This run uses the IHP SG13G2 PDK with a modified .lib file. The gates' delay, capacitance and power values were changed, so the results differ from those of the original IHP SG13G2. The other PDK files (.lef, .gds, wire RC) are unchanged.

$ cat src/rtl/pp_st0_ctrl.sv
// Stage-0 ping-pong buffer sequencer: write addressing for one bank, paired-lane
// read addressing for the other, bank swap, and a latency-matched output valid.
module pp_st0_ctrl #(
    parameter int IN_ADDR_WIDTH  = 10,
    parameter int OUT_ADDR_WIDTH = 13,
    parameter int BANK_NUM       = 8,
    parameter int LATENCY        = 1,
    parameter int FRAME_LINES    = 1024
) (
    input  logic                      clk,
    input  logic                      rst,
    input  logic                      in_valid,
    output logic                      in_ready,
    output logic                      st0_sel,
    output logic [IN_ADDR_WIDTH-1:0]  st0_waddr,
    output logic                      st0_wen,
    output logic [OUT_ADDR_WIDTH-1:0] st0_raddr,
    output logic                      st0_ren,
    input  logic                      out_ready,
    output logic                      out_valid,
    output logic                      out_sof,
    output logic                      out_eof,
    output logic                      busy
);

    localparam int LANE_W = $clog2(BANK_NUM);
    localparam logic [IN_ADDR_WIDTH-1:0] LAST_LINE = IN_ADDR_WIDTH'(FRAME_LINES - 1);
    localparam logic [LANE_W-1:0]        LAST_LANE = LANE_W'(BANK_NUM - 2);

    logic [IN_ADDR_WIDTH-1:0] wr_cnt_q, wr_cnt_d;
    logic                     wr_full_q, wr_full_d;
    logic                     rd_active_q, rd_active_d;
    logic [LANE_W-1:0]        lane_q, lane_d;
    logic [IN_ADDR_WIDTH-1:0] line_q, line_d;
    logic                     sel_q, sel_d;
    logic [LATENCY-1:0]       vld_q, vld_d;
    logic [LATENCY-1:0]       sof_q, sof_d;
    logic [LATENCY-1:0]       eof_q, eof_d;

    logic wr_accept;
    logic rd_issue;
    logic line_last;
    logic lane_last;
    logic swap;

    assign wr_accept = in_valid && !wr_full_q;
    assign rd_issue  = rd_active_q && out_ready;
    assign line_last = (line_q == LAST_LINE);
    assign lane_last = (lane_q == LAST_LANE);
    // Waiting for the pipeline to drain keeps the last read of the old frame from
    // landing after the banks have been flipped underneath it.
    assign swap      = wr_full_q && !rd_active_q && !(|vld_q);

    assign in_ready  = !wr_full_q;
    assign st0_wen   = wr_accept;
    assign st0_waddr = wr_cnt_q;
    assign st0_ren   = rd_issue;
    assign st0_raddr = OUT_ADDR_WIDTH'({lane_q, line_q});
    assign st0_sel   = sel_q;
    assign out_valid = vld_q[LATENCY-1];
    assign out_sof   = sof_q[LATENCY-1];
    assign out_eof   = eof_q[LATENCY-1];
    assign busy      = wr_full_q || rd_active_q || (|vld_q) || (wr_cnt_q != '0);

    always_comb begin
        wr_cnt_d    = wr_cnt_q;
        wr_full_d   = wr_full_q;
        rd_active_d = rd_active_q;
        lane_d      = lane_q;
        line_d      = line_q;
        sel_d       = sel_q;

        if (wr_accept) begin
            if (wr_cnt_q == LAST_LINE) begin
                wr_cnt_d  = '0;
                wr_full_d = 1'b1;
            end else begin
                wr_cnt_d = wr_cnt_q + IN_ADDR_WIDTH'(1);
            end
        end

        // Lanes are read in pairs, so the lane counter walks the even lanes only.
        if (rd_issue) begin
            if (line_last) begin
                line_d = '0;
                if (lane_last) begin
                    lane_d      = '0;
                    rd_active_d = 1'b0;
                end else begin
                    lane_d = lane_q + LANE_W'(2);
                end
            end else begin
                line_d = line_q + IN_ADDR_WIDTH'(1);
            end
        end

        if (swap) begin
            sel_d       = !sel_q;
            wr_full_d   = 1'b0;
            rd_active_d = 1'b1;
            lane_d      = '0;
            line_d      = '0;
        end
    end

    for (genvar gi = 0; gi < LATENCY; gi++) begin : g_pipe
        if (gi == 0) begin : g_head
            assign vld_d[gi] = rd_issue;
            assign sof_d[gi] = rd_issue && (lane_q == '0) && (line_q == '0);
            assign eof_d[gi] = rd_issue && lane_last && line_last;
        end else begin : g_tail
            assign vld_d[gi] = vld_q[gi-1];
            assign sof_d[gi] = sof_q[gi-1];
            assign eof_d[gi] = eof_q[gi-1];
        end
    end

    always_ff @(posedge clk) begin
        if (rst) begin
            wr_cnt_q    <= '0;
            wr_full_q   <= 1'b0;
            rd_active_q <= 1'b0;
            lane_q      <= '0;
            line_q      <= '0;
            sel_q       <= 1'b0;
            vld_q       <= '0;
            sof_q       <= '0;
            eof_q       <= '0;
        end else begin
            wr_cnt_q    <= wr_cnt_d;
            wr_full_q   <= wr_full_d;
            rd_active_q <= rd_active_d;
            lane_q      <= lane_d;
            line_q      <= line_d;
            sel_q       <= sel_d;
            vld_q       <= vld_d;
            sof_q       <= sof_d;
            eof_q       <= eof_d;
        end
    end

endmodule

$ cat config.mk
export PLATFORM = ihp-sg13g2
export DESIGN_NAME = pp_st0_ctrl
export DESIGN_NICKNAME = d
export VERILOG_FILES = /design/src/rtl/pp_st0_ctrl.sv
export SDC_FILE = /design/constraint.sdc
export NUM_CORES = 1
export LEC_CHECK = 0
export ABC_AREA = 1
export BUFFER_PORTS_ARGS = -buffer_cell sg13g2_buf_4
export CAP_MARGIN = 20
export CORE_AREA = 20 20 91 94
export DETAILED_ROUTE_END_ITERATION = 10
export DIE_AREA = 0 0 111 114
export LIB_FILES = /design/modified/sg13g2_stdcell_typ_1p20V_25C.lib
export PLACE_DENSITY = 0.75
export SLEW_MARGIN = 20
export SYNTH_ARGS = -nofsm -noshare
export SYNTH_HDL_FRONTEND = slang
export SYNTH_SLANG_ARGS = --single-unit
$ cat constraint.sdc
create_clock -name clk -period 1.8 [get_ports clk]
set_input_delay 0.18 -clock clk [delete_from_list [all_inputs] [get_ports clk]]
set_output_delay 0.18 -clock clk [all_outputs]
set_load 0.03 [all_outputs]
$ cat ihp-sg13g2_excerpts/config.mk
# From ihp-sg13g2/config.mk (excerpt)
# The design's config.mk overrides what is set with ?=.
export DONT_USE_CELLS += \
sg13g2_lgcp_1 \
sg13g2_sighold \
sg13g2_slgcp_1 \
sg13g2_dfrbp_2
export MIN_ROUTING_LAYER    ?= Metal2
export MAX_ROUTING_LAYER    ?= Metal5
$ cat ihp-sg13g2_excerpts/tech.lef
# From ihp-sg13g2/lef/sg13g2_tech.lef (excerpt)
LAYER Metal1
  TYPE ROUTING ;
  DIRECTION HORIZONTAL ;
  PITCH 0.42 ;
  WIDTH 0.16 ;
END Metal1
LAYER Metal2
  TYPE ROUTING ;
  DIRECTION VERTICAL ;
  PITCH 0.48 ;
  WIDTH 0.20 ;
END Metal2
LAYER Metal3
  TYPE ROUTING ;
  DIRECTION HORIZONTAL ;
  PITCH 0.42 ;
  WIDTH 0.20 ;
END Metal3
LAYER Metal4
  TYPE ROUTING ;
  DIRECTION VERTICAL ;
  PITCH 0.48 ;
  WIDTH 0.20 ;
END Metal4
LAYER Metal5
  TYPE ROUTING ;
  DIRECTION HORIZONTAL ;
  PITCH 0.42 ;
  WIDTH 0.20 ;
END Metal5
# From ihp-sg13g2/lef/sg13g2_stdcell.lef (excerpt)
SITE CoreSite
  CLASS CORE ;
  SIZE 0.48 BY 3.78 ;
END CoreSite
$ cat ihp-sg13g2_excerpts/setRC.tcl
# From ihp-sg13g2/setRC.tcl (excerpt)
# kohm/um and pF/um, for estimates until the routed wires are extracted.
set_layer_rc -layer Metal2 -resistance 2.53519E-03 -capacitance 1.69121E-04
set_layer_rc -layer Metal3 -resistance 1.54329E-03 -capacitance 1.82832E-04
set_layer_rc -layer Metal4 -resistance 6.31424E-04 -capacitance 1.66454E-04
set_layer_rc -layer Metal5 -resistance 6.84051E-04 -capacitance 8.57431E-05
set_wire_rc -signal -resistance 2.07259E-03 -capacitance 1.73072E-04
set_wire_rc -clock -resistance 2.48603E-03 -capacitance 1.44812E-04
$ cat ihp-sg13g2_excerpts/modified/cells.lib
/* modified .lib: these are not the original PDK's values */
/* Excerpt of the modified library that the flow read. Cells: for some kinds of gate, the type with
   the most instances after synthesis of run 1. It also covers part of the worst setup path after
   synthesis of run 1. Delay tables are given for some arcs of that path, cut to the rows and
   columns near its slews and loads. Further tables are examples, with their first few index points
   only. Everything else is left out. */
/* /design/modified/sg13g2_stdcell_typ_1p20V_25C.lib (modified) */
library (sg13g2_stdcell_typ_1p20V_25C) {
  delay_model : table_lookup;
  capacitive_load_unit (1,pf);
  leakage_power_unit : "1pW";
  time_unit : "1ns";
  voltage_unit : "1V";
  input_threshold_pct_fall : 50;
  input_threshold_pct_rise : 50;
  nom_voltage : 1.2;
  output_threshold_pct_fall : 50;
  output_threshold_pct_rise : 50;
  slew_lower_threshold_pct_fall : 20;
  slew_lower_threshold_pct_rise : 20;
  slew_upper_threshold_pct_fall : 80;
  slew_upper_threshold_pct_rise : 80;
  power_lut_template (POWER_7x7ds1) {
    variable_1 : input_transition_time;
    variable_2 : total_output_net_capacitance;
  }
  lu_table_template (TIMING_DELAY_7x7ds1) {
    variable_1 : input_net_transition;
    variable_2 : total_output_net_capacitance;
  }
  power_lut_template (passive_POWER_7x1ds1) {
    variable_1 : input_transition_time;
  }
  cell (sg13g2_a21oi_1) {
    area : 9.072;
    cell_leakage_power : 145.386;
    pin (Y) {
      direction : "output";
      function : "!((A1*A2)+B1)";
      timing () {
        related_pin : "A1";
        timing_sense : negative_unate;
        timing_type : combinational;
        cell_rise (TIMING_DELAY_7x7ds1) {
          index_1 ("0.0186, 0.0966");
          index_2 ("0.001, 0.0234");
          values ( \
            "0.0680198, 0.259119", \
            "0.105339, 0.306185" \
          );
        }
      }
    }
    pin (A1) {
      direction : "input";
      capacitance : 0.00301392;
      rise_capacitance : 0.00298592;
      fall_capacitance : 0.00304192;
    }
    pin (A2) {
      direction : "input";
      capacitance : 0.00304949;
      rise_capacitance : 0.00309582;
      fall_capacitance : 0.00300316;
    }
    pin (B1) {
      direction : "input";
      capacitance : 0.00287829;
      rise_capacitance : 0.0029488;
      fall_capacitance : 0.00280779;
    }
  }
  cell (sg13g2_and4_1) {
    area : 14.5152;
    cell_leakage_power : 186.848;
    pin (X) {
      direction : "output";
      function : "(A*B*C*D)";
      timing () {
        related_pin : "A";
        timing_sense : positive_unate;
        timing_type : combinational;
        cell_rise (TIMING_DELAY_7x7ds1) {
          index_1 ("0.0186, 0.0966");
          index_2 ("0.001, 0.0234, 0.039");
          values ( \
            "0.216188, 0.373635, 0.460214", \
            "0.273334, 0.432085, 0.51851" \
          );
        }
      }
    }
    pin (A) {
      direction : "input";
      capacitance : 0.00327028;
      rise_capacitance : 0.00325183;
      fall_capacitance : 0.00328873;
    }
    pin (B) {
      direction : "input";
      capacitance : 0.00344419;
      rise_capacitance : 0.00349176;
      fall_capacitance : 0.00339661;
    }
    pin (C) {
      direction : "input";
      capacitance : 0.00343784;
      rise_capacitance : 0.00349826;
      fall_capacitance : 0.00337743;
    }
    pin (D) {
      direction : "input";
      capacitance : 0.00344883;
      rise_capacitance : 0.00352227;
      fall_capacitance : 0.00337537;
    }
  }
  cell (sg13g2_buf_1) {
    area : 7.2576;
    cell_leakage_power : 76.1187;
    pin (X) {
      direction : "output";
      function : "A";
      timing () {
        related_pin : "A";
        timing_sense : positive_unate;
        timing_type : combinational;
        cell_rise (TIMING_DELAY_7x7ds1) {
          index_1 ("0.0186, 0.0966");
          index_2 ("0.001, 0.0234");
          values ( \
            "0.0874736, 0.202954", \
            "0.146035, 0.262641" \
          );
        }
      }
    }
    pin (A) {
      direction : "input";
      capacitance : 0.0027387;
      rise_capacitance : 0.0027742;
      fall_capacitance : 0.0027032;
    }
  }
  cell (sg13g2_dfrbpq_1) {
    area : 48.9888;
    cell_leakage_power : 459.464;
    pin (Q) {
      direction : "output";
      function : "IQ";
      timing () {
        related_pin : "CLK";
        timing_sense : non_unate;
        timing_type : rising_edge;
        cell_rise (TIMING_DELAY_7x7ds1) {
          index_1 ("0.0186, 0.0966");
          index_2 ("0.039, 0.0648");
          values ( \
            "0.317846, 0.40409", \
            "0.363761, 0.449575" \
          );
        }
      }
    }
    pin (CLK) {
      direction : "input";
      capacitance : 0.0026035;
      rise_capacitance : 0.00279119;
      fall_capacitance : 0.00238453;
      internal_power () {
        rise_power (passive_POWER_7x1ds1) {
          index_1 ("0.0186, 0.0966");
          values ( \
            "0.0165702, 0.0159907" \
          );
        }
      }
    }
    pin (D) {
      direction : "input";
      capacitance : 0.00133444;
      rise_capacitance : 0.00132496;
      fall_capacitance : 0.00134394;
    }
    pin (RESET_B) {
      direction : "input";
      capacitance : 0.00478146;
      rise_capacitance : 0.00479079;
      fall_capacitance : 0.00477368;
    }
    ff (IQ,IQN) {
      clear : "RESET_B'";
      clocked_on : "CLK";
      next_state : "D";
    }
  }
  cell (sg13g2_inv_1) {
    area : 5.4432;
    cell_leakage_power : 69.9336;
    pin (Y) {
      direction : "output";
      function : "!(A)";
      timing () {
        related_pin : "A";
        timing_sense : negative_unate;
        timing_type : combinational;
        cell_rise (TIMING_DELAY_7x7ds1) {
          index_1 ("0.0186, 0.0966");
          index_2 ("0.001, 0.0234");
          values ( \
            "0.0407181, 0.168096", \
            "0.0788701, 0.25221" \
          );
        }
      }
      internal_power () {
        related_pin : "A";
        rise_power (POWER_7x7ds1) {
          index_1 ("0.0186, 0.0966");
          index_2 ("0.001, 0.0234, 0.039");
          values ( \
            "0.00220164, 0.00283117, 0.00282251", \
            "0.00220098, 0.00248073, 0.00259189" \
          );
        }
      }
    }
    pin (A) {
      direction : "input";
      capacitance : 0.00378503;
      rise_capacitance : 0.00385334;
      fall_capacitance : 0.00371674;
    }
  }
  cell (sg13g2_nand2_1) {
    area : 7.2576;
    cell_leakage_power : 69.0588;
    pin (Y) {
      direction : "output";
      function : "!(A*B)";
    }
    pin (A) {
      direction : "input";
      capacitance : 0.00277049;
      rise_capacitance : 0.00281053;
      fall_capacitance : 0.00273045;
    }
    pin (B) {
      direction : "input";
      capacitance : 0.002859;
      rise_capacitance : 0.00297219;
      fall_capacitance : 0.00274579;
    }
  }
  cell (sg13g2_nand2b_1) {
    area : 9.072;
    pin (Y) {
      direction : "output";
      function : "!(!A_N*B)";
      timing () {
        related_pin : "B";
        timing_sense : negative_unate;
        timing_type : combinational;
        cell_rise (TIMING_DELAY_7x7ds1) {
          index_1 ("0.0966, 0.174, 0.3294");
          index_2 ("0.001, 0.0234");
          values ( \
            "0.0832193, 0.212787", \
            "0.105215, 0.267882", \
            "0.134604, 0.354249" \
          );
        }
      }
    }
    pin (A_N) {
      direction : "input";
      capacitance : 0.00215249;
      rise_capacitance : 0.00218122;
      fall_capacitance : 0.00212377;
    }
    pin (B) {
      direction : "input";
      capacitance : 0.00290436;
      rise_capacitance : 0.00301796;
      fall_capacitance : 0.00279076;
    }
  }
  cell (sg13g2_nor2_1) {
    area : 7.2576;
    cell_leakage_power : 77.9481;
    pin (Y) {
      direction : "output";
      function : "!(A+B)";
      timing () {
        related_pin : "B";
        timing_sense : negative_unate;
        timing_type : combinational;
        cell_rise (TIMING_DELAY_7x7ds1) {
          index_1 ("0.0186, 0.0966");
          index_2 ("0.001, 0.0234, 0.039");
          values ( \
            "0.0538744, 0.255184, 0.392125", \
            "0.0886438, 0.308846, 0.445939" \
          );
        }
      }
      internal_power () {
        related_pin : "B";
        rise_power (POWER_7x7ds1) {
          index_1 ("0.0186, 0.0966, 0.174");
          index_2 ("0.001, 0.0234, 0.039");
          values ( \
            "0.00302731, 0.00359354, 0.00359694", \
            "0.00291426, 0.00325026, 0.0032984", \
            "0.00312309, 0.00322028, 0.00324609" \
          );
        }
      }
    }
    pin (A) {
      direction : "input";
      capacitance : 0.00294946;
      rise_capacitance : 0.00292181;
      fall_capacitance : 0.0029771;
    }
    pin (B) {
      direction : "input";
      capacitance : 0.00283149;
      rise_capacitance : 0.00290299;
      fall_capacitance : 0.00275998;
    }
  }
  cell (sg13g2_nor2b_1) {
    area : 9.072;
    pin (Y) {
      direction : "output";
      function : "!(A+!B_N)";
      timing () {
        related_pin : "A";
        timing_sense : negative_unate;
        timing_type : combinational;
        cell_rise (TIMING_DELAY_7x7ds1) {
          index_1 ("0.0966, 0.174");
          index_2 ("0.001, 0.0234");
          values ( \
            "0.0885462, 0.309107", \
            "0.107337, 0.359939" \
          );
        }
      }
    }
    pin (A) {
      direction : "input";
      capacitance : 0.00283578;
      rise_capacitance : 0.00290746;
      fall_capacitance : 0.00276409;
    }
    pin (B_N) {
      direction : "input";
      capacitance : 0.00219795;
      rise_capacitance : 0.00222725;
      fall_capacitance : 0.00216867;
    }
  }
  cell (sg13g2_o21ai_1) {
    area : 9.072;
    cell_leakage_power : 82.316;
    pin (Y) {
      direction : "output";
      function : "!((A1+A2)*B1)";
      timing () {
        related_pin : "A1";
        timing_sense : negative_unate;
        timing_type : combinational;
        cell_rise (TIMING_DELAY_7x7ds1) {
          index_1 ("0.0186, 0.0966, 0.174");
          index_2 ("0.001, 0.0234, 0.039");
          values ( \
            "0.0721888, 0.241517, 0.357463", \
            "0.102976, 0.276515, 0.392766", \
            "0.122995, 0.306466, 0.423143" \
          );
        }
      }
    }
    pin (A1) {
      direction : "input";
      capacitance : 0.0034727;
      rise_capacitance : 0.00356811;
      fall_capacitance : 0.00337729;
    }
    pin (A2) {
      direction : "input";
      capacitance : 0.00344082;
      rise_capacitance : 0.00363337;
      fall_capacitance : 0.00324827;
    }
    pin (B1) {
      direction : "input";
      capacitance : 0.00330592;
      rise_capacitance : 0.00339861;
      fall_capacitance : 0.00321323;
    }
  }
  cell (sg13g2_tiehi) {
    area : 7.2576;
    cell_leakage_power : 59.8081;
    pin (L_HI) {
      direction : "output";
      function : "1";
    }
  }
  cell (sg13g2_xnor2_1) {
    area : 14.5152;
    cell_leakage_power : 130.494;
    pin (Y) {
      direction : "output";
      function : "!(A^B)";
      timing () {
        related_pin : "A";
        timing_sense : non_unate;
        timing_type : combinational;
        cell_rise (TIMING_DELAY_7x7ds1) {
          index_1 ("0.0186, 0.0966, 0.174");
          index_2 ("0.001, 0.0234, 0.039");
          values ( \
            "0.0592917, 0.203192, 0.301218", \
            "0.0893122, 0.238255, 0.336678", \
            "0.107961, 0.26854, 0.367813" \
          );
        }
      }
    }
    pin (A) {
      direction : "input";
      capacitance : 0.00663371;
      rise_capacitance : 0.00667288;
      fall_capacitance : 0.00659455;
    }
    pin (B) {
      direction : "input";
      capacitance : 0.00600421;
      rise_capacitance : 0.00602934;
      fall_capacitance : 0.00597907;
    }
  }
}
(results with the modified .lib)
Cells and area after synthesis of run 1, for the excerpt's cell types
Instances and area
  nor2_1: count 31, total area 225.0 um^2
  dfrbpq_1: count 28, total area 1371.7 um^2
  inv_1: count 16, total area 87.1 um^2
  nand2_1: count 12, total area 87.1 um^2
  nor2b_1: count 6, total area 54.4 um^2
  o21ai_1: count 4, total area 36.3 um^2
  a21oi_1: count 3, total area 27.2 um^2
  buf_1: count 2, total area 14.5 um^2
  and4_1: count 1, total area 14.5 um^2
  xnor2_1: count 1, total area 14.5 um^2
  nand2b_1: count 1, total area 9.1 um^2
  tiehi: count 1, total area 7.3 um^2
  other types (10): count 35, total area 350.2 um^2
  total: count 141, total area 2298.8 um^2

Worst setup path after synthesis of run 1, arc by arc
Ideal clock, no wire load.
Launch
  kind: reg2reg
  clock arrival at the launching flip-flop: 0.0000 ns
Arc by arc
  dfrbpq_1: pins CLK->Q, transitions rise->rise, input transition 0.0000 ns, output load 0.0409 pF, arc delay 0.3131 ns
  nand2_1: pins A->Y, transitions rise->fall, input transition 0.2077 ns, output load 0.0057 pF, arc delay 0.1590 ns
  nor2b_1: pins A->Y, transitions fall->rise, input transition 0.1213 ns, output load 0.0050 pF, arc delay 0.1362 ns
  nand2_1: pins A->Y, transitions rise->fall, input transition 0.1185 ns, output load 0.0028 pF, arc delay 0.1048 ns
  nor2_1: pins B->Y, transitions fall->rise, input transition 0.0797 ns, output load 0.0086 pF, arc delay 0.1548 ns
  nand2_1: pins A->Y, transitions rise->fall, input transition 0.1612 ns, output load 0.0117 pF, arc delay 0.2014 ns
  nor3_2: pins C->Y, transitions fall->rise, input transition 0.1590 ns, output load 0.0086 pF, arc delay 0.1806 ns
  nand2_1: pins A->Y, transitions rise->fall, input transition 0.1668 ns, output load 0.0065 pF, arc delay 0.1546 ns
  nor2b_1: pins A->Y, transitions fall->rise, input transition 0.1176 ns, output load 0.0086 pF, arc delay 0.1718 ns
  nand2_1: pins A->Y, transitions rise->fall, input transition 0.1580 ns, output load 0.0058 pF, arc delay 0.1452 ns
  nand2b_1: pins B->Y, transitions fall->rise, input transition 0.1098 ns, output load 0.0029 pF, arc delay 0.0985 ns
  nor2_1: pins B->Y, transitions rise->fall, input transition 0.0711 ns, output load 0.0013 pF, arc delay 0.0567 ns
End of the path
  data arrival time: 1.8765 ns
  required time: 1.6482 ns
  setup slack: -0.2284 ns

(results with the modified .lib)
==> flow_summary.yaml, run 1 <==
pwr:
  power.internal_mw: 1.39
  swShare_pct: 10.7
  p_sw_mw: 0.167
  p_comb_share_pct: 3.7
  ir_worst_vdd_mv: 3.83
  p_clk_share_pct: 16.1
  p_per_area_nw_per_um2: 459
  seqPwrFrac_pct: 80.2
  leakage_nw: 101
setup_path:
  path_cells: "nand2_2, nor2b_2, nand2_2, nor2_2, nand2_2, nor3_2, nand2_2, nor2b_2, nand2_2, nand2b_1, nor2_1"
  worstPathArrival_ns: 2.10
  cp-end-kind: "register"
  path_max_fanout: 3
  critPathLaunch: "st0_waddr[1]"
  worstSetupPathType: "register to register"
  critPathTopFamily: "simple AND/OR/NAND/NOR gates"
  cp_common_cell: "nand2_2"
  slowest_delay_ns: 0.27
  critPathLaunchType: "register"
  critPathSlowestCell: "dfrbpq_2"
  regToRegStartpoint: "st0_waddr[1]"
  critPathBufInv: 0
  cp_data_required_time_ns: 2.05
routing:
  remaining_drc_errors: 0
  num_vias: 1156
  wl_mm: 4.73
  ant_nets: 0
  wire_per_inst_um: 20.1
  drt_iter0_drc: 44
  first_pass_iters: 4
  via_per_inst: 4.92
floorplanning:
  fp.dieW_um: 111
  fp.dieH_um: 114
  core.rowCount: 18
  taps: 0
  die_area_um2: 12700
  core_area_um2: 4800
  ios: 35
  initial_core_util_pct: 47.9
run:
  cap_viol_max_count: 0
clocking:
  clockBufferDepth: 2
  cts-buffers-inserted: 5
  insertion_delay_ns: 0.38
  cts.hold.buffers_added: 0
  h-tree-depth: 2
  cts_tree: "built"
  clkTransAtPathRegs_ns: 0.09
  root_buffer: "buf_4"
  clock_sinks: 28
yosys:
  synth-compound-area-share_pct: 2.76
  syn_area_per_cell_um2: 16.3
  yosys.area.top_type: "dfrbpq_1"
  yosys_warnings: 1
  muxShareOfSynthArea_pct: 0
  synth_xor_area_share_pct: 1.26
  yosysSeqAreaShare_pct: 59.7
  synth-seq-cells: 28
  synth_area_leaders: "dfrbpq_1, nor2_1, nor3_1"
  synth_comb_area_leader: "simple AND/OR/NAND/NOR gates"
  synth_cell_types: 22
  netlist.area_leader.share_pct: 59.7
  synth-simple-area-share_pct: 30.9
  postSynthCellCount: 141
  syn-cell-area_um2: 2300
global_routing:
  grt_use_metal2_pct: 15.3
  grt_pass1_vias: 1173
  grt_antenna_before_repair: 0
  grt_usage_pct: 5.31
  use_metal3_pct: 7.16
  grt_busiest_layer: "Metal2"
  grt_pass1_wl_mm: 7.32
  grt_use_metal4_pct: 0
  grt_max_degree: 9
  grt.overflow.total: 0
sta:
  fmax_ghz: 0.542
  drv_fanout: 0
  slew_viol_final: 0
  rsz0062_at_grt: "true"
  setup_slack_ns: -0.0446
  whs_ns: 0.0942
  finalClockSkew_ns: 0.00652
  tightestPinTransition_ns: 0.288
  setup_tns_ns: -0.137
  finalHoldViolations: 0
  setup_viol: 5
  slew_headroom_pct: 88.5
  min_period_ns: 1.84
  finalCritPeriodShare_pct: 102
placed_design:
  place.gp.congestion: 0.506
  io_buffers: 33
  place_ws_ns: -0.242
  dp_cells: 218
  dp_hpwl_mm: 3.75
cells_and_area:
  final_cell_count_no_fill: 235
  diodes: 0
  nNetsFinal: 238
  final_cell_mix: "buf_4, buf_1, nor2_1, tiehi, dfrbpq_1"
  final_common_cell: "buf_4"
  area_growth_pct: 47.8
  num-fill-cells: 241
  drive_gt1_share_pct: 30.6
  final_core_util_pct: 70.8
outcome:
  status: "finished with violations"
  violations: "setup timing"
min_path:
  hp-start: "rst"
  hp-class: "input port to register"
sequential cells by signal (all words and copies together), names as in the netlist:
register     count
out_eof          1
wr_full_q        1
out_sof          1
rd_active_q      1
st0_sel          1
lane_q           2
line_q          10
st0_waddr       10
out_valid        1
repair_timing:
item,4_1_cts,5_1_grt
pin swaps,6,8
endpoints found under the hold margin,0,0
setup endpoints to repair,8,18
setup buffers,7,3
gates resized for setup,4,15
per-stage QoR:
stage                     instance area [um^2]  power (mW)
after CTS                                 3310        1.56
final                                     3400        1.56
after detailed placement                  3140        1.33
after floorplan                           2530        1.31
after global placement                    3140        1.33
after global routing                      3400        1.59
layout make-up:
class	count	area, um^2	area share (%)
inverters	17	102	2.99
repair buffers	61	724	21.3
flip-flops and latches	28	1380	40.7
tie cells	29	210	6.19
clock buffers	8	94.3	2.78
multi-input cells	92	885	26.1
Yosys cell counts (all sizes together):
cell    count
nand2      13
xor2        1
nor2b       6
tiehi       1
nor3       22
dfrbpq     28
buf         2
nand4       2
inv        17
and4        1
nor4        5
a21oi       3
nor2       32
o21ai       4
nand2b      1
tielo       1
nand3       1
xnor2       1
routing by layer:
metal / wire length [um] / part of all wire (%) / up-vias
Metal5: 0 / 0 / -
Metal4: 83 / 1.8 / 0
Metal3: 1890 / 40 / 21
Metal2: 2760 / 58 / 498
Metal1: - / - / 637
cell families (layout without fill, tap and decap cells):
| family | count (synthesis) | after routing |
|---|---|---|
| buf+inv | 19 | 86 |
| xor+xnor | 2 | 2 |
| compound gates | 7 | 7 |
| other cells | 2 | 29 |
| simple gates | 83 | 83 |
| flops | 28 | 28 |
worst paths after layout:
check	endpoint	slack (ns)	cells after the start
worst min register to register	st0_sel	0.43	2
worst max-delay path	st0_waddr[9]	-0.04	11
worst max register to register	st0_waddr[9]	-0.04	11
worst min-delay path	st0_waddr[7]	0.09	2
power groups by stage:
stage	Combinational, mW	Clock (mW)	Sequential [mW]
after floorplan	0.0237	0	1.29
after global placement	0.0501	0	1.28
after detailed placement	0.0507	0	1.28
after CTS	0.0518	0.258	1.25
after global routing	0.0632	0.279	1.25
final	0.0577	0.252	1.25
No activity file was read; power rests on OpenSTA's default activity.
==> inputs of run 2 (changes only) <==
Settings changed: CAP_MARGIN 20 to 25, CORE_AREA 20 20 91 94 to 20 20 96 99, DIE_AREA 0 0 111 114 to 0 0 116 119, PLACE_DENSITY 0.75 to 0.67.
(results with the modified .lib)
==> run 2 against run 1 <==
The run still ends with setup timing unresolved. Final area decreased by 1.6%. Combinational power is 7.8% lower. Worst setup slack worse by 0.034 ns. Sequential power about the same.
==> flow_summary.yaml, run 2 (synthesis results as in run 1) <==
cells_and_area:
  fin_area_um2: 3340
  drive_gt1_share_pct: 26.8
  area_growth_pct: 45.5
  final_common_cell: "buf_4"
  final_cell_count_no_fill: 235
  num-fill-cells: 324
  final_cell_mix: "buf_4, nor2_1, buf_1, tiehi, dfrbpq_1"
  nNetsFinal: 238
  diodes: 0
setup_path:
  cp_data_required_time_ns: 2.06
  worstSetupPathType: "register to register"
  worstPathArrival_ns: 2.14
  cp-end-kind: "register"
  path_max_fanout: 4
  critPathLaunchType: "register"
global_routing:
  grt_max_degree: 9
  grt_pass1_vias: 1149
  grt_antenna_before_repair: 0
  grt_usage_pct: 4.74
  grt.overflow.total: 0
  grt_pass1_wl_mm: 7.23
placed_design:
  io_buffers: 33
  postPlaceCellArea_um2: 3140
  place.gp.congestion: 0.549
  dp_cells: 220
  dp_hpwl_mm: 3.58
floorplanning:
  core.rowCount: 20
  taps: 0
  initial_core_util_pct: 40.1
  ios: 35
  fp.dieH_um: 119
  die_area_um2: 13800
  fp.dieW_um: 116
  core_area_um2: 5730
routing:
  wl_metal2_mm: 2.44
  first_pass_iters: 4
  drt_iter0_drc: 66
  wl_metal4_um: 46
  via_per_inst: 4.79
  route.metal3.wl_mm: 1.93
  wire_per_inst_um: 18.8
  num_vias: 1125
  ant_nets: 0
  remaining_drc_errors: 0
  wl_mm: 4.41
sta:
  setup_tns_ns: -0.240
  setup_viol: 4
  drv_fanout: 0
  min_period_ns: 1.88
  finalCritPeriodShare_pct: 104
  finalClockSkew_ns: 0.00815
  setup_slack_ns: -0.0783
  slew_viol_final: 0
  slew_headroom_pct: 88.9
  tightestPinTransition_ns: 0.279
  finalHoldViolations: 0
  fmax_ghz: 0.532
  rsz0062_at_grt: "true"
clocking:
  clkTransAtPathRegs_ns: 0.09
  root_buffer: "buf_4"
  h-tree-depth: 2
  cts-buffers-inserted: 5
  insertion_delay_ns: 0.39
  cts_tree: "built"
  clockBufferDepth: 2
  clock_sinks: 28
pwr:
  leakage_nw: 161
  ir_worst_vdd_mv: 7.12
  p_per_area_nw_per_um2: 466
  total_power_mw: 1.56
min_path:
  hp-class: "input port to register"
outcome:
  violations: "setup timing"
  status: "finished with violations"
run:
  cap_viol_max_count: 0
[run 2: cell type report]
| cell class | instances | area (um^2) | share of cell area [%] |
|---|---|---|---|
| multi-input combinational | 92 | 858 | 25.7 |
| timing repair buffer | 61 | 702 | 21.0 |
| clock buffer | 8 | 94.3 | 2.82 |
| inverter | 17 | 96.2 | 2.88 |
| sequential | 28 | 1380 | 41.3 |
| tie | 29 | 210 | 6.29 |
[run 2: path summary, 6_finish.rpt]
check / to / depth (start not counted) / from / slack [ns]
worst max-delay path: lane_q[2] / 8 / rd_active_q / -0.08
worst min-delay path: line_q[2] / 6 / out_ready / 0.37
worst min register to register: st0_sel / 2 / st0_sel / 0.44
worst max register to register: lane_q[2] / 8 / rd_active_q / -0.08
[run 2: power breakdown]
group          internal (mW)  switching (mW)  total [mW]
clock network          0.119           0.135       0.254
registers               1.25         0.00145        1.25
logic                 0.0226          0.0305      0.0532
[run 2: critical path, cell delays in order (launching register included)]
cell      delay [ns]
dfrbpq_2        0.26
nand2_2         0.09
nor2_2          0.11
nand4_1         0.24
nor3_2          0.22
nand3_1         0.35
buf_1           0.26
o21ai_1         0.13
nor2_1          0.09
[run 2: timing repair]
action                                  in CTS  in global routing
pin swaps                                    6                  8
endpoints found under the setup margin       8                 12
endpoints found under the hold margin        0                  1
resized for setup                            3                  7
setup buffers                                2                  4
hold buffers                                 0                  1
cloned                                       0                  0
[run 2: metrics by stage]
stage | hold slack [ns] | utilization [%] | worst slack [ns]
final | 0.373 | 58.3 | -0.0783
after global routing | 0.380 | 58.3 | -0.262
after floorplan | 0.260 | - | -0.132
after global placement | 0.410 | 54.8 | -0.0459
after CTS | 0.00915 | 57.0 | -0.0262
after detailed placement | 0.415 | 54.8 | -0.190
[run 2: per-layer routing]
layer / track usage [%] / part of all wire [%] / vias to the layer above
Metal5: 0 / 0 / -
Metal4: 0 / 1.0 / 0
Metal3: 7.10 / 44 / 10
Metal2: 12.7 / 55 / 474
Metal1: - / - / 641
==> inputs of run 3 (changes only) <==
Settings changed: SKIP_CTS_REPAIR_TIMING from default to 1.
(results with the modified .lib)
==> run 3 against run 2 <==
The run still ends with setup timing unresolved. Sequential power is essentially flat. Fmax decreased by 2.2%. Combinational power is essentially flat. Non-clock buffer count decreased by 2. Largest cell class unchanged. Clock power barely moved. Via count fell by 0.44%. Cell count is 0.85% lower. Sequential share of layout area rose by 0.16 points.
==> flow_summary.yaml, run 3 (synthesis results as in run 1) <==
outcome:
  status: "finished with violations"
  violations: "setup timing"
sta:
  drv_fanout: 0
  finalHoldViolations: 0
  rsz0062_at_grt: "true"
  fmax_ghz: 0.520
  tightestPinTransition_ns: 0.286
  setup_viol: 4
  finalClockSkew_ns: 0.00785
  slew_viol_final: 0
  setup_tns_ns: -0.237
  whs_ns: 0.309
  slew_headroom_pct: 88.6
  setup_slack_ns: -0.122
  finalCritPeriodShare_pct: 107
  min_period_ns: 1.92
pwr:
  p_per_area_nw_per_um2: 468
  leakage_nw: 161
  ir_worst_vdd_mv: 7.81
  total_power_mw: 1.56
clocking:
  cts-buffers-inserted: 5
  root_buffer: "buf_4"
  clkTransAtPathRegs_ns: 0.09
  insertion_delay_ns: 0.39
  clockBufferDepth: 2
  clock_sinks: 28
  h-tree-depth: 2
  cts_tree: "built"
cells_and_area:
  multiInputGateArea_um2: 858
  seqCellArea_um2: 1380
  diodes: 0
  drive_gt1_share_pct: 27.5
  final_core_util_pct: 58.1
  final_cell_mix: "buf_4, nor2_1, tiehi, buf_1, dfrbpq_1"
  area_growth_pct: 44.9
  num-fill-cells: 326
  final_cell_count_no_fill: 233
  nNetsFinal: 236
  fin_area_um2: 3330
  final_common_cell: "buf_4"
setup_path:
  critPathTopFamily: "simple AND/OR/NAND/NOR gates"
  critPathSlowestCell: "nand3_1"
  regToRegStartpoint: "line_q[0]"
  ff2ff_path_depth: 9
  path_max_fanout: 4
  cp_data_required_time_ns: 2.04
  r2r_slack_ns: -0.12
  cp-end-kind: "register"
  worstPathArrival_ns: 2.16
  crit_end: "lane_q[1]"
  worstSetupPathType: "register to register"
  r2r_end: "lane_q[1]"
  critPathLaunchType: "register"
  critPathBufInv: 2
  crit_cells: 9
  path_cells: "nand2_2, nor2_2, nand4_1, nor3_2, nand3_1, buf_1, inv_2, o21ai_1, nor2_1"
  slowest_delay_ns: 0.33
  critPathLaunch: "line_q[0]"
routing:
  num_vias: 1120
  drt_iter0_drc: 61
  wire_per_inst_um: 18.8
  wl_mm: 4.38
  first_pass_iters: 4
  via_per_inst: 4.81
  ant_nets: 0
  remaining_drc_errors: 0
placed_design:
  dp_hpwl_mm: 3.58
  dp_cells: 220
  place_ws_ns: -0.190
  io_buffers: 33
  postPlaceCellArea_um2: 3140
  place.gp.congestion: 0.549
floorplanning:
  core.rowCount: 20
  core_area_um2: 5730
  fp.dieH_um: 119
  ios: 35
  die_area_um2: 13800
  taps: 0
  fp.dieW_um: 116
  initial_core_util_pct: 40.1
global_routing:
  grt_usage_pct: 4.69
  grt_antenna_before_repair: 0
  grt_pass1_vias: 1123
  grt.overflow.total: 0
  grt_max_degree: 9
  grt_pass1_wl_mm: 7.13
run:
  cap_viol_max_count: 0
min_path:
  whs_path_depth: 4
  hp-class: "input port to register"
## run 3: worst min-delay path by stage
stage	startpoint	end
after global placement	st0_sel	st0_sel
after floorplan	rst	st0_waddr[8]
final	out_ready	out_valid
after global routing	out_ready	out_valid
after CTS	rst	rd_active_q
after detailed placement	st0_sel	st0_sel
## run 3: where the power goes
group / total, mW / switching [mW] / internal (mW)
registers: 1.25 / 0.00148 / 1.25
logic: 0.0533 / 0.0307 / 0.0225
clock network: 0.254 / 0.135 / 0.119
## run 3: worst reg2reg max path, stage delays in order, from the launching register on
cell and delay, ns:
dfrbpq_2 0.26, nand2_2 0.09, nor2_2 0.11, nand4_1 0.24
nor3_2 0.22, nand3_1 0.33, buf_1 0.26, inv_2 0.09
o21ai_1 0.07, nor2_1 0.10
## run 3: metal layers
metal / GRT usage (%) / wire (um)
Metal2: 12.5 / 2440
Metal4: 0 / 25
Metal5: 0 / 0
Metal3: 7.00 / 1920
## run 3: final cells by class
class,count,share of cell area [%]
inverter,17,2.94
multi-input combinational,92,25.8
timing repair buffer,59,20.6
clock buffer,8,2.83
tie,29,6.32
sequential,28,41.5
